<file path="config.mk">
export PLATFORM = asap7
export DESIGN_NAME = acc_job_scheduler
export DESIGN_NICKNAME = d
export VERILOG_FILES = /design/src/rtl/acc_job_scheduler.sv
export SDC_FILE = /design/constraint.sdc
export NUM_CORES = 1
export LEC_CHECK = 0
export ABC_AREA = 1
export BUFFER_PORTS_ARGS = -buffer_cell BUFx2_ASAP7_75t_R
export CAP_MARGIN = 20
export CORE_UTILIZATION = 35
export CORNER = TC
export DETAILED_ROUTE_END_ITERATION = 10
export GPL_TIMING_DRIVEN = 0
export SYNTH_ARGS = -nofsm -noshare
export SYNTH_HDL_FRONTEND = slang
export SYNTH_SLANG_ARGS = --single-unit
</file>
<file path="constraint.sdc">
# times in ps, capacitances in fF
create_clock -name clk -period 250 [get_ports clk]
set_input_delay 50 -clock clk [delete_from_list [all_inputs] [get_ports clk]]
set_output_delay 50 -clock clk [all_outputs]
set_load 5 [all_outputs]
</file>
<file path="src/rtl/acc_job_scheduler.sv">
// Job sequencer for the RLWE accumulator: accepts one command, waits for its ping-pong bank, counts polys, drains, reports.
// Optional watchdog is compiled in with `define ACC_SCHED_TIMEOUT_EN.
module acc_job_scheduler #(
  parameter int OPCODE_W  = 4,
  parameter int RLWE_ID_W = 8,
  parameter int DIGIT_W   = 5,
  parameter int CNT_W     = 6,
  parameter int TIMEOUT   = 4096,
  parameter logic [OPCODE_W-1:0] RLWESUBS = OPCODE_W'(3)
) (
  input  logic                 clk,
  input  logic                 rst,
  input  logic                 cmd_valid,
  output logic                 cmd_ready,
  input  logic [OPCODE_W-1:0]  cmd_opcode,
  input  logic [RLWE_ID_W-1:0] cmd_rlwe_id,
  input  logic [DIGIT_W-1:0]   cmd_digitG,
  input  logic [1:0]           bank_free,
  output logic                 acc_start,
  output logic [OPCODE_W-1:0]  acc_opcode,
  output logic [RLWE_ID_W-1:0] acc_rlwe_id,
  output logic                 acc_bank,
  input  logic                 acc_poly_done,
  input  logic                 acc_idle,
  output logic                 acc_abort,
  output logic                 job_done,
  output logic [RLWE_ID_W-1:0] job_rlwe_id,
  output logic                 job_bank,
  output logic                 cmd_err,
  output logic                 timeout_err
);

  localparam logic [2:0] IDLE  = 3'd0;
  localparam logic [2:0] CHECK = 3'd1;
  localparam logic [2:0] ISSUE = 3'd2;
  localparam logic [2:0] BUSY  = 3'd3;
  localparam logic [2:0] DRAIN = 3'd4;
  localparam logic [2:0] DONE  = 3'd5;

  logic [2:0]           state;
  logic                 bank_ptr;
  logic [CNT_W-1:0]     poly_cnt;
  logic [CNT_W-1:0]     exp_cnt;
  logic [CNT_W-1:0]     cmd_exp;
  logic [OPCODE_W-1:0]  opcode_q;
  logic [RLWE_ID_W-1:0] id_q;
  logic                 err_q;
  logic                 accept;
  logic                 abort_now;

  // A substitution job produces a single polynomial; others produce two per digit.
  assign cmd_exp   = (cmd_opcode == RLWESUBS) ? CNT_W'(1) : (CNT_W'(cmd_digitG) << 1);
  assign cmd_ready = (state == IDLE);
  assign accept    = cmd_valid && cmd_ready;

`ifdef ACC_SCHED_TIMEOUT_EN
  localparam int WD_W = $clog2(TIMEOUT + 1);
  logic [WD_W-1:0] wd_cnt;
  logic            timeout_q;
  logic            in_watch;

  assign in_watch  = (state == BUSY) || (state == DRAIN);
  assign abort_now = in_watch && !acc_poly_done && (wd_cnt == WD_W'(TIMEOUT - 1));

  // Watchdog restarts whenever the accumulator shows progress.
  always_ff @(posedge clk) begin
    if (rst) begin
      wd_cnt    <= '0;
      timeout_q <= 1'b0;
    end else begin
      if (state == ISSUE || acc_poly_done)
        wd_cnt <= '0;
      else if (in_watch)
        wd_cnt <= wd_cnt + WD_W'(1);
      if (abort_now)
        timeout_q <= 1'b1;
    end
  end

  assign acc_abort   = abort_now;
  assign timeout_err = timeout_q;
`else
  assign abort_now   = 1'b0;
  assign acc_abort   = 1'b0;
  assign timeout_err = 1'b0;
`endif

  always_ff @(posedge clk) begin
    if (rst) begin
      state    <= IDLE;
      bank_ptr <= 1'b0;
      poly_cnt <= '0;
      exp_cnt  <= '0;
      opcode_q <= '0;
      id_q     <= '0;
      err_q    <= 1'b0;
    end else begin
      err_q <= 1'b0;
      case (state)
        IDLE: begin
          if (accept) begin
            opcode_q <= cmd_opcode;
            id_q     <= cmd_rlwe_id;
            exp_cnt  <= cmd_exp;
            if (cmd_exp == '0)
              err_q <= 1'b1;
            else
              state <= CHECK;
          end
        end
        // Banks are strictly alternated, so only the current one is considered.
        CHECK: begin
          if (bank_free[bank_ptr])
            state <= ISSUE;
        end
        ISSUE: begin
          poly_cnt <= '0;
          state    <= BUSY;
        end
        BUSY: begin
          if (abort_now) begin
            state <= IDLE;
          end else if (acc_poly_done) begin
            poly_cnt <= poly_cnt + CNT_W'(1);
            if (poly_cnt == exp_cnt - CNT_W'(1))
              state <= DRAIN;
          end
        end
        DRAIN: begin
          if (abort_now)
            state <= IDLE;
          else if (acc_idle)
            state <= DONE;
        end
        DONE: begin
          bank_ptr <= ~bank_ptr;
          state    <= IDLE;
        end
        default: state <= IDLE;
      endcase
    end
  end

  assign acc_start   = (state == ISSUE);
  assign acc_opcode  = opcode_q;
  assign acc_rlwe_id = id_q;
  assign acc_bank    = bank_ptr;
  assign job_done    = (state == DONE);
  assign job_rlwe_id = id_q;
  assign job_bank    = bank_ptr;
  assign cmd_err     = err_q;

endmodule
</file>
==> Yosys cells after proc, flatten, opt, wreduce, memory -nomap -nowiden <==
Index checks and enable logic that the tools add are counted.
{ "word_totals": {"in_bits": 24, "reg_bits": 29} }
{ "classes": {"mux": 13, "bitwise": 3, "n_reduce_logical": 8, "n_eq_ne": 13, "magnitude_cmp": 1, "n_addsub": 2} }
{ "op_table": {"columns": ["op", "n"], "rows": [
  ["3-bit two-way mux", 6],
  ["3-bit one-hot mux with 5 select lines", 1],
  ["6-bit two-way mux", 2],
  ["6-bit one-hot mux with 2 select lines", 1],
  ["2-bit != test, second input constant", 5],
  ["6-bit by 1-bit adder with 6-bit output, second input constant", 1],
  ["3-bit by 2-bit equality test with 1-bit output, second input constant", 2],
  ["3-bit equality test, second input constant", 2],
  ["6-bit equality test", 1],
  ["6-bit logical NOT", 1],
  ["6-bit AND reduction", 1],
  ["6-bit by 1-bit subtractor with 6-bit output, second input constant", 1],
  ["4-bit by 2-bit equality test with 1-bit output, second input constant", 1],
  ["2-bit AND reduction", 2],
  ["3-bit by 1-bit equality test with 1-bit output, second input constant", 1],
  ["3-bit logical NOT", 1],
  ["1-bit two-way mux", 3],
  ["1-bit NOT", 3],
  ["3-bit OR reduction", 1],
  ["1-bit by 2-bit less-than comparator with 1-bit output, second input constant", 1],
  ["2-bit by 1-bit != test with 1-bit output, second input constant", 1],
  ["2-bit nonzero test", 1],
  ["1-bit logical AND", 1]
]} }

==> Logic depth before layout (Yosys ltp) <==
Gate-level depths: netlist of run 1.
{ "depth": {"ltp_word": 6, "depth_mapped": 11, "ltp_nobuf": 10} }

==> Worst setup path after synthesis of run 1 <==
OpenSTA, ideal clock, no wires.
{ "synth_timing": {"path_kind": "reg-to-reg", "startpoint": "reg state[0]", "endpoint": "reg opcode_q[0] (netlist: acc_opcode[0])", "period_less_slack_ps": 256.0, "n_path_buf": 1, "setup_ps": 18.0, "arrival_time_ps": 238.0, "path_slack_ps": -6.0, "stages_incl_launch_ff": 7, "path_cell_list": "DFFHQNx1 > NAND2x1 > NOR2x1 > AND2x4 > INVx2 > BUFx2 > OA21x2"} }
{ "synth_via": {"elab_chain_cells": 3} }
{ "synth_lines": {"columns": ["element", "line", "rtl"], "rows": [
  ["start, declared", "40", "logic [2:0] state;"],
  ["start signal, assigned", "90", "state <= IDLE;"],
  ["start signal, assigned", "108", "state <= CHECK;"],
  ["start signal, assigned", "114", "state <= ISSUE;"],
  ["3-bit logical NOT (*)", "53", "assign cmd_ready = (state == IDLE);"],
  ["via cmd_ready", "14", "output logic cmd_ready,"],
  ["1-bit logical AND", "54", "assign accept = cmd_valid && cmd_ready;"],
  ["2-bit AND reduction (no source line) (*)", null, null],
  ["end signal, assigned", "102", "opcode_q <= cmd_opcode;"],
  ["end, declared", "45", "logic [OPCODE_W-1:0] opcode_q;"]
]} }
Mark *: on every way through the listed nets, which the timed path passes. The rest lies on a longest branch.
A chain may end at the register's enable or synchronous reset.

==> Final worst setup path of run 1 <==
{ "layout_timing": {"startpoint": "reg exp_cnt[1]", "endpoint": "reg state[1]"} }
{ "layout_via": {"elab_chain_cells": 4} }
{ "layout_lines": {"columns": ["element", "line", "rtl"], "rows": [
  ["start, declared", "43", "logic [CNT_W-1:0] exp_cnt;"],
  ["start signal, assigned", "104", "exp_cnt <= cmd_exp;"],
  ["6-bit by 1-bit subtractor with 6-bit output", "125", "if (poly_cnt == exp_cnt - CNT_W'(1))"],
  ["6-bit equality test", "125", null],
  ["2-bit != test (no source line)", null, null],
  ["6-bit AND reduction (no source line)", null, null],
  ["end signal, assigned", "126", "state <= DRAIN;"],
  ["end signal, assigned", "131", "state <= IDLE;"],
  ["end signal, assigned", "133", "state <= DONE;"]
]} }
Every way passes these cells.

==> results by group, run 1 <==
Finish
  • Area grow syn2layout: 28.3%
  • Most common cell after layout, fill and taps aside: BUFx2
  • Most frequent cells in the layout: 65 x BUFx2, 36 x INVx1, 29 x DFFHQNx1, 27 x OA21x2
  • Final core utilization: 0.459
  • Final instance area: 32.6 um2
  • Final net count: 300
  • Diodes inserted: 0
  • Share of cells above drive strength 1: 0.498
  • Final Non-Filler Cells: 339

CTS
  • # H-tree levels: 2
  • Root Buffer Master: BUFx2
  • TritonCTS Buffers: 5
  • Clock transition at the registers of the reported paths: 33 ps
  • CTS sink count: 29
  • Max Root-Sink Buffers: 2
  • Worst-Skew Late Latency: 52 ps
  • CTS tree: built

Floorplanning
  • Initial Util: 0.358
  • IO Pins: 52
  • Die X: 10.5 um
  • Die height: 10.5 um
  • Std-Cell Rows: 31
  • Die area: 111 um2
  • Core area: 71.0 um2

Synth
  • Post-synth ARST share: 0
  • Top FF cell, synth: DFFHQNx1
  • Syn Inst Count: 213
  • Synthesized flop and latch total: 29
  • Mapped Avg Cell Area: 0.119 um2
  • Synth warn: 1
  • Share of synthesized area occupied by flip-flops and latches: 0.333
  • Synth cell types: 30
  • Post-Syn Area: 25.4 um2

STA
  • Slew HR: 0.780
  • Final period utilization: 1.04
  • Final Max Tran Viols: 0
  • RSZ-0062 raised after global routing: yes
  • Period minus WS final: 261 ps
  • Total negative slack: -20.6 ps
  • Achievable Freq: 3830 MHz
  • Worst-Margin Slew: 70.5 ps
  • Clock skew: 4.09 ps
  • Hold Vio Cnt, Final: 0
  • Hold slack: 15.6 ps
  • Setup violations, final: 4
  • Setup ws final: -11.1 ps

Route
  • Routed wl M3: 194 um
  • Routed wl M4: 56 um
  • Avg WL per Cell: 1.36 um
  • Antenna Nets Post-Route: 0
  • M2 WL: 189 um
  • DR pass1 iterations: 3
  • Initial DRC count: 8
  • DRT Wirelength: 461 um
  • DRC Markers: 0
  • Routed vias: 1819
  • Post-detailed-route via-to-cell ratio: 5.37

Global route
  • Global Route Usage Sum: 0.0540
  • First-pass GRT wire length: 760 um
  • Grt ovf: 0
  • Largest net degree at the start of global routing: 11
  • Vias in the first global route: 1814

Placement
  • RePlAce Congestion: 0.537
  • Post-Place Cells: 324
  • Post-DP Area: 30.8 um2
  • # port buffers: 48
  • Hpwl dp: 378 um

Critical path
  • Crit path launch type: flop
  • Crit. End Element: flop
  • Req. time, crit path: 290 ps
  • Critical path fanouts, max: 6
  • CP arrival: 302 ps
  • Kind of critical path: flop to flop

Outcome
  • Failing checks: negative setup slack
  • Outcome: complete, but fails checks

Flow run
  • Total of max-cap violations: 0

Pwr
  • Power per cell area: 25500 nW/um2
  • Worst vdd ir: 4260 uV
  • Logic pwr share: 0.587
  • Clock power frac: 0.148
  • Pint: 0.481 mW
  • Leakage: 29.7 nW
  • Switching Share: 0.420
  • Psw: 0.349 mW
  • Sequential share of power: 0.266

Worst hold path
  • Tightest Hold Check Type: primary input to flop
## registers in the layout, indices dropped and copies added (netlist names)
signal	cells
acc_rlwe_id	8
exp_cnt	6
poly_cnt	6
acc_opcode	4
state	3
acc_bank	1
cmd_err	1
## what timing repair did
action / in CTS / in global routing
setup endpoints to repair: 21 / 15
setup buffers: 6 / 2
gates resized for setup: 9 / 1
pin swaps: 8 / 1
hold buffers: 0 / 0
## synth_stat cells (all sizes together) (2+ instances only)
cell type  instances  area share
OR3                3       0.010
OR2                3       0.010
OA21              27        0.11
AND2               6       0.023
NOR3               4       0.025
AND3               8       0.028
OAI21              9       0.041
INV               41       0.072
NAND3              3       0.024
AOI21             10       0.046
XNOR2              2       0.013
AO21              11       0.038
NOR2              13       0.047
OA211              7       0.032
DFFHQN            29        0.33
NAND2             11       0.043
BUF               19       0.065
XOR2               4       0.027
## worst paths after layout
kind,slack [ps],depth (start not counted),end,start
max,-11,8,state[1]$_SDFFE_PP0P_,exp_cnt[1]$_SDFFE_PP0P_
min,16,2,state[0]$_SDFFE_PP0P_,rst
max reg2reg,-11,8,state[1]$_SDFFE_PP0P_,exp_cnt[1]$_SDFFE_PP0P_
min reg2reg,75,2,state[2]$_SDFFE_PP0P_,state[2]$_SDFFE_PP0P_
## metrics by stage
stage                     total power, mW  setup slack (ps)
after floorplan                     0.616             0.201
after CTS                           0.830             -12.1
after global placement              0.690             -17.1
final                               0.830             -11.1
after detailed placement            0.692             -16.6
after global routing                0.859             -20.8
## power groups by stage
stage,Clock [mW],Combinational (mW),Sequential [mW]
after floorplan,0,0.388,0.228
after global placement,0,0.460,0.230
after detailed placement,0,0.462,0.230
after CTS,0.123,0.485,0.221
after global routing,0.128,0.508,0.223
final,0.123,0.487,0.221
## cells by family after synthesis
logic type             after synthesis  share of synthesized area
flip-flops                          29                      0.333
AO/OA/AOI/OAI                       66                      0.278
buffers and inverters               60                      0.137
other                                1                    0.00172
AND/OR/NAND/NOR                     51                      0.210
XOR/XNOR                             6                     0.0402
## worst max-delay path, cell delays in order, from the launching register on
cell      delay (ps)
DFFHQNx1          58
BUFx12            32
NAND3x2           26
NOR3x1            25
XOR2x2            36
NAND2x2           12
OAI21x1           16
NAND2x1           20
OA21x2            24
## metal layers
metal | part of all wire | track usage | vias up
M3 | 0.42 | 0.0958 | 86
M1 | - | - | 787
M5 | 0.046 | 0.0252 | 0
M4 | 0.12 | 0.0367 | 23
M6 | 0 | 0 | 0
M7 | 0 | 0 | -
M2 | 0.41 | 0.110 | 923
## area by class of cell
cell class              count  area (um2)
tie cells                   2      0.0875
plain buffers              18        1.56
flip-flops and latches     29        8.46
clock inverters             1      0.0729
multi-input cells         123        13.5
well taps                  62        1.81
inverters                  41        1.87
repair buffers             56        4.30
fillers                   373        38.4
clock buffers               7       0.919
Power figures use the tool's default switching activity.
==> run 2, diff against run 1 <==
--- a/config.mk
+++ b/config.mk
@@ -8,10 +8,13 @@
 export ABC_AREA = 1
 export BUFFER_PORTS_ARGS = -buffer_cell BUFx2_ASAP7_75t_R
 export CAP_MARGIN = 20
+export CELL_PAD_IN_SITES_DETAIL_PLACEMENT = 1
+export CELL_PAD_IN_SITES_GLOBAL_PLACEMENT = 1
 export CORE_UTILIZATION = 35
 export CORNER = TC
 export DETAILED_ROUTE_END_ITERATION = 10
 export GPL_TIMING_DRIVEN = 0
+export PLACE_DENSITY_LB_ADDON = 0.1
 export SYNTH_ARGS = -nofsm -noshare
 export SYNTH_HDL_FRONTEND = slang
 export SYNTH_SLANG_ARGS = --single-unit
==> constraint.sdc (replaced) <==
# times in ps, capacitances in fF
create_clock -name clk -period 209 [get_ports clk]
set_input_delay 41.8 -clock clk [delete_from_list [all_inputs] [get_ports clk]]
set_output_delay 41.8 -clock clk [all_outputs]
set_load 5 [all_outputs]
==> run 2 against run 1 <==
  * The flow still finishes with violations (negative setup slack)
  * Combinational power increased by 42%
  * Clock power increased by 6%
  * Setup slack got worse by 40 ps
  * Final area increased by 7.7%
  * Total power increased by 32%
  * Via count increased by 3.6%
  * Critical endpoint unchanged
==> results by group, run 2 (synthesis results as in run 1) <==
Outcome
  • Outcome: complete, but fails checks
  • Failing checks: negative setup slack

Route
  • Antenna Nets Post-Route: 0
  • M2 WL: 229 um
  • DRC Markers: 0
  • Routed vias: 1885
  • Routed wl M3: 240 um
  • DR pass1 iterations: 3
  • DRT Wirelength: 549 um
  • Avg WL per Cell: 1.58 um
  • Initial DRC count: 27
  • Routed wl M4: 42 um
  • Post-detailed-route via-to-cell ratio: 5.42

Floorplanning
  • Die height: 10.5 um
  • Initial Util: 0.358
  • IO Pins: 52
  • Std-Cell Rows: 31
  • Die area: 111 um2
  • Die X: 10.5 um
  • Core area: 71.0 um2

STA
  • Hold Vio Cnt, Final: 0
  • Worst-Margin Slew: 58.3 ps
  • Hold slack: 6.23 ps
  • Setup ws final: -51.6 ps
  • Period minus WS final: 261 ps
  • Total negative slack: -911 ps
  • Clock skew: 3.54 ps
  • Setup violations, final: 32
  • RSZ-0062 raised after global routing: yes
  • Achievable Freq: 3840 MHz
  • Slew HR: 0.818
  • Final Max Tran Viols: 0
  • Final period utilization: 1.25

CTS
  • CTS tree: built
  • Max Root-Sink Buffers: 2
  • Root Buffer Master: BUFx2
  • TritonCTS Buffers: 5
  • Cts hold-fix bufs: 0
  • # H-tree levels: 2
  • Worst-Skew Late Latency: 51 ps
  • CTS sink count: 29
  • Clock transition at the registers of the reported paths: 30 ps

Global route
  • Global Route Usage Sum: 0.0624
  • Largest net degree at the start of global routing: 11
  • First-pass GRT wire length: 878 um
  • Vias in the first global route: 1990
  • Grt ovf: 0

Worst hold path
  • Tightest Hold Check Type: primary input to flop
  • Hold_sp: rst
  • Hold path cells: 2

Placement
  • RePlAce Congestion: 0.527
  • # port buffers: 48
  • Setup WS pre-CTS: -56.1 ps
  • Hpwl dp: 420 um

Finish
  • Diodes inserted: 0
  • Multi-input logic area: 13.8 um2
  • Most common cell after layout, fill and taps aside: BUFx2
  • FF/Latch Area: 8.49 um2
  • Most frequent cells in the layout: 51 x BUFx2, 27 x OA21x2, 27 x DFFHQNx1, 26 x INVx1, 17 x BUFx6f
  • Max FFs per register: 8
  • Share of cells above drive strength 1: 0.573
  • Final net count: 309
  • Area grow syn2layout: 38.2%
  • Fillers: 512

Critical path
  • Critical path fanouts, max: 6
  • Reg2Reg Depth: 8
  • CP arrival: 301 ps
  • Crit path launch type: flop
  • Crit. End Element: flop
  • Req. time, crit path: 249 ps
  • Crit path from: exp_cnt[1]$_SDFFE_PP0P_
  • Kind of critical path: flop to flop
  • Reg-to-Reg Start: exp_cnt[1]$_SDFFE_PP0P_

Pwr
  • Power per cell area: 31200 nW/um2
  • Tot Pwr: 1.09 mW
  • Leakage: 34.9 nW
  • Worst vdd ir: 5580 uV

Flow run
  • Total of max-cap violations: 0
==> run 2: cell count changes in the layout (fill, tap and decap cells not counted), sizes merged <==
cell / change
BUF: +9
==> run 2: final timing paths <==
check                             end  slack [ps]
min             state[0]$_SDFFE_PP0P_           6
max reg2reg     state[1]$_SDFFE_PP0P_         -52
max             state[1]$_SDFFE_PP0P_         -52
min reg2reg  poly_cnt[1]$_SDFFE_PP0P_          72
==> run 2: worst max-delay path, stage by stage, from the launching register on <==
cell	delay (ps)
DFFHQNx1	58
BUFx12	32
NAND3x2	24
NOR3x1	25
XOR2x2	35
NAND2x2	13
OAI21x1	15
NAND2x1	19
OA21x2	26
==> run 2: what timing repair did <==
| action | in CTS | in global routing |
|---|---|---|
| gates cloned | 0 | 3 |
| setup endpoints to repair | 41 | 39 |
| pin swaps | 5 | 7 |
| hold endpoints to repair | 0 | 0 |
| setup buffers | 8 | 9 |
| resized for setup | 32 | 35 |
==> run 2: per-layer routing <==
| layer | vias up | GRT usage | part of all wire |
|---|---|---|---|
| M7 | - | 0 | 0 |
| M6 | 0 | 0 | 0 |
| M5 | 0 | 0.0283 | 0.064 |
| M4 | 38 | 0.0323 | 0.077 |
| M3 | 87 | 0.115 | 0.44 |
| M2 | 956 | 0.131 | 0.42 |
| M1 | 804 | - | - |
==> run 2: final cells by class <==
cell class                 instances  area share
buffer                            15      0.0466
clock buffer                       8      0.0241
inverter                          41      0.0599
multi-input combinational        123       0.393
sequential                        29       0.242
tap                               62      0.0515
tie                                2     0.00249
timing repair buffer              67       0.178
timing repair inverter             1     0.00249
==> run 2: report_power, final <==
group | internal, mW | total, mW | switching [mW]
sequential | 0.240 | 0.272 | 0.0318
combinational | 0.331 | 0.691 | 0.360
clock | 0.0688 | 0.130 | 0.0608
total | 0.640 | 1.09 | 0.453
==> run 2: metrics by stage <==
| stage | instances | utilization | area (um2) |
|---|---|---|---|
| finish | 348 | 0.494 | 35.1 |
| global route | 348 | 0.494 | 35.1 |
| CTS | 340 | 0.472 | 33.5 |
| detailed placement | 324 | 0.438 | 31.1 |
| global placement | 324 | 0.438 | 31.1 |
| floorplan | 214 | - | 25.8 |
==> run 3, diff against run 2 <==
--- a/config.mk
+++ b/config.mk
@@ -5,7 +5,6 @@
 export SDC_FILE = /design/constraint.sdc
 export NUM_CORES = 1
 export LEC_CHECK = 0
-export ABC_AREA = 1
 export BUFFER_PORTS_ARGS = -buffer_cell BUFx2_ASAP7_75t_R
 export CAP_MARGIN = 20
 export CELL_PAD_IN_SITES_DETAIL_PLACEMENT = 1
@@ -15,6 +14,7 @@
 export DETAILED_ROUTE_END_ITERATION = 10
 export GPL_TIMING_DRIVEN = 0
 export PLACE_DENSITY_LB_ADDON = 0.1
+export SLEW_MARGIN = 20
 export SYNTH_ARGS = -nofsm -noshare
 export SYNTH_HDL_FRONTEND = slang
 export SYNTH_SLANG_ARGS = --single-unit
==> constraint.sdc (replaced) <==
# times in ps, capacitances in fF
create_clock -name clk -period 310 [get_ports clk]
set_input_delay 62 -clock clk [delete_from_list [all_inputs] [get_ports clk]]
set_output_delay 62 -clock clk [all_outputs]
set_load 5 [all_outputs]
==> run 3 against run 2 <==
  * The flow now finishes without violations
  * Global-route usage fell by 0.31 points
  * Highest routed layer unchanged
  * Clock power fell by 24%
  * Setup slack improved by 85 ps
  * Sequential cell count did not move
  * Worst hold slack improved by 24 ps
  * Die area fell by 1.8%
  * Utilization fell by 3.6 points
  * Synthesized cell count fell by 4.2%
==> results by group, run 3 <==
Finish
  • Share of cells above drive strength 1: 0.494
  • Most frequent cells in the layout: 69 x BUFx2, 34 x INVx1, 29 x DFFHQNx1, 16 x OA211x2, 12 x NAND2x1
  • Diodes inserted: 0
  • Max FFs per register: 8
  • Final instance area: 31.1 um2
  • Area grow syn2layout: 25.3%
  • Multi-input logic area: 12.7 um2
  • FF/Latch Area: 8.46 um2
  • Fillers: 480
  • Most common cell after layout, fill and taps aside: BUFx2
  • Final net count: 284

Critical path
  • CP arrival: 215 ps
  • Crit. End Element: output pin
  • Kind of critical path: flop to output pin
  • Crit path launch type: flop
  • Req. time, crit path: 248 ps
  • Critical path fanouts, max: 9

STA
  • Final period utilization: 0.893
  • Setup violations, final: 0
  • Achievable Freq: 3610 MHz
  • RSZ-0062 raised after global routing: no
  • Total negative slack: 0 ps
  • Slew HR: 0.806
  • Worst-Margin Slew: 62.1 ps
  • Hold Vio Cnt, Final: 0
  • Clock skew: 4.25 ps
  • Final Max Tran Viols: 0
  • Period minus WS final: 277 ps

Route
  • Avg WL per Cell: 1.55 um
  • DRT Wirelength: 497 um
  • DR pass1 iterations: 4
  • Post-detailed-route via-to-cell ratio: 5.61
  • Initial DRC count: 29
  • Routed vias: 1801
  • DRC Markers: 0
  • Antenna Nets Post-Route: 0

Floorplanning
  • Die area: 109 um2
  • Initial Util: 0.366
  • IO Pins: 52
  • Die X: 10.4 um
  • Die height: 10.4 um
  • Std-Cell Rows: 30
  • Core area: 67.8 um2

CTS
  • Max Root-Sink Buffers: 2
  • TritonCTS Buffers: 5
  • CTS sink count: 29
  • CTS tree: built
  • # H-tree levels: 2
  • Setup bufs post-CTS: 0
  • Worst-Skew Late Latency: 52 ps
  • Post-cts gate resize count: 0
  • Root Buffer Master: BUFx2
  • Clock transition at the registers of the reported paths: 31 ps
  • Cts hold-fix bufs: 0

Placement
  • Hpwl dp: 403 um
  • Post-DP Area: 30.1 um2
  • RePlAce Congestion: 0.535
  • # port buffers: 48

Global route
  • Global Route Usage Sum: 0.0593
  • Vias in the first global route: 1881
  • Grt ovf: 0
  • Largest net degree at the start of global routing: 11
  • First-pass GRT wire length: 821 um

Pwr
  • Worst vdd ir: 2470 uV
  • Tot Pwr: 0.481 mW
  • Power per cell area: 15500 nW/um2
  • Leakage: 28.8 nW

Synth
  • Post-Syn Area: 24.8 um2
  • Synth cell types: 32
  • Area contributors post-synth: DFFHQNx1 34%, OA211x2 7.5%, INVx1 6.0%
  • Top FF cell, synth: DFFHQNx1
  • Most frequent cell after synthesis: INVx1
  • Most frequent cells after synthesis: 34 x INVx1, 29 x DFFHQNx1, 16 x BUFx2, 16 x OA211x2, 12 x NAND2x1
  • Synthesized flop and latch total: 29
  • Post-synth ARST share: 0
  • Synth top area share: 0.341
  • Leading area contributor after synthesis: DFFHQNx1
  • Mapped Avg Cell Area: 0.122 um2
  • Share of synthesized area occupied by flip-flops and latches: 0.341
  • Syn Inst Count: 204
  • Synth warn: 1

Outcome
  • Outcome: complete, no violations

Worst hold path
  • Tightest Hold Check Type: primary input to flop

Flow run
  • Total of max-cap violations: 0
==> run 3: layout make-up <==
type,instances,area share
multi-input combinational,118,0.409
sequential,29,0.272
timing repair buffer,48,0.113
buffer,22,0.0675
tap,60,0.0563
inverter,34,0.0478
clock buffer,7,0.0295
tie,2,0.00281
clock inverter,1,0.00234
==> run 3: cells by family (layout without fill, tap and decap cells) <==
kind of cell / Yosys count / after routing / share of synthesized area
simple gates: 66 / 66 / 0.256
buf+inv: 56 / 112 / 0.145
compound gates: 45 / 45 / 0.212
flops: 29 / 29 / 0.341
xor+xnor: 7 / 7 / 0.0458
other cells: 1 / 2 / 0.00176
==> run 3: routing by layer <==
metal / wire (um) / GRT usage / vias up
M1: - / - / 771
M2: 195 / 0.113 / 925
M3: 235 / 0.120 / 74
M4: 43 / 0.0355 / 31
M5: 23 / 0.0211 / 0
M6: 0 / 0 / 0
M7: 0 / 0 / -
==> run 3: stage by stage <==
stage | hold WS [ps] | util | setup WS [ps] | instances
global route | 27.4 | 0.459 | 22.8 | 321
global placement | 76.2 | 0.444 | 58.7 | 313
finish | 30.6 | 0.459 | 33.3 | 321
CTS | 29.0 | 0.459 | 31.1 | 321
detailed placement | 75.8 | 0.444 | 59.2 | 313
floorplan | 71.8 | - | 81.1 | 205
==> run 3: worst paths after layout <==
check / startpoint / endpoint / slack, ps / cells after the start
setup / recovery: state[2]$_SDFFE_PP0P_ / job_done / 33 / 4
hold / removal: rst / poly_cnt[1]$_SDFFE_PP0P_ / 31 / 2
setup reg to reg: state[1]$_SDFFE_PP0P_ / poly_cnt[5]$_SDFFE_PP0P_ / 62 / 6
hold reg to reg: acc_opcode[2]$_SDFFE_PP0P_ / acc_opcode[2]$_SDFFE_PP0P_ / 76 / 2
==> run 3: power breakdown <==
group          internal [mW]  total, mW  switching [mW]
Combinational          0.106      0.228           0.121
Clock                 0.0555     0.0991          0.0437
Sequential             0.143      0.155          0.0114
Total                  0.305      0.481           0.176
==> run 3: critical path: stages, from the launching register on <==
cell and delay [ps]:
DFFHQNx1 57, BUFx6f 24, INVx1 16, AND3x1 32, BUFx2 31
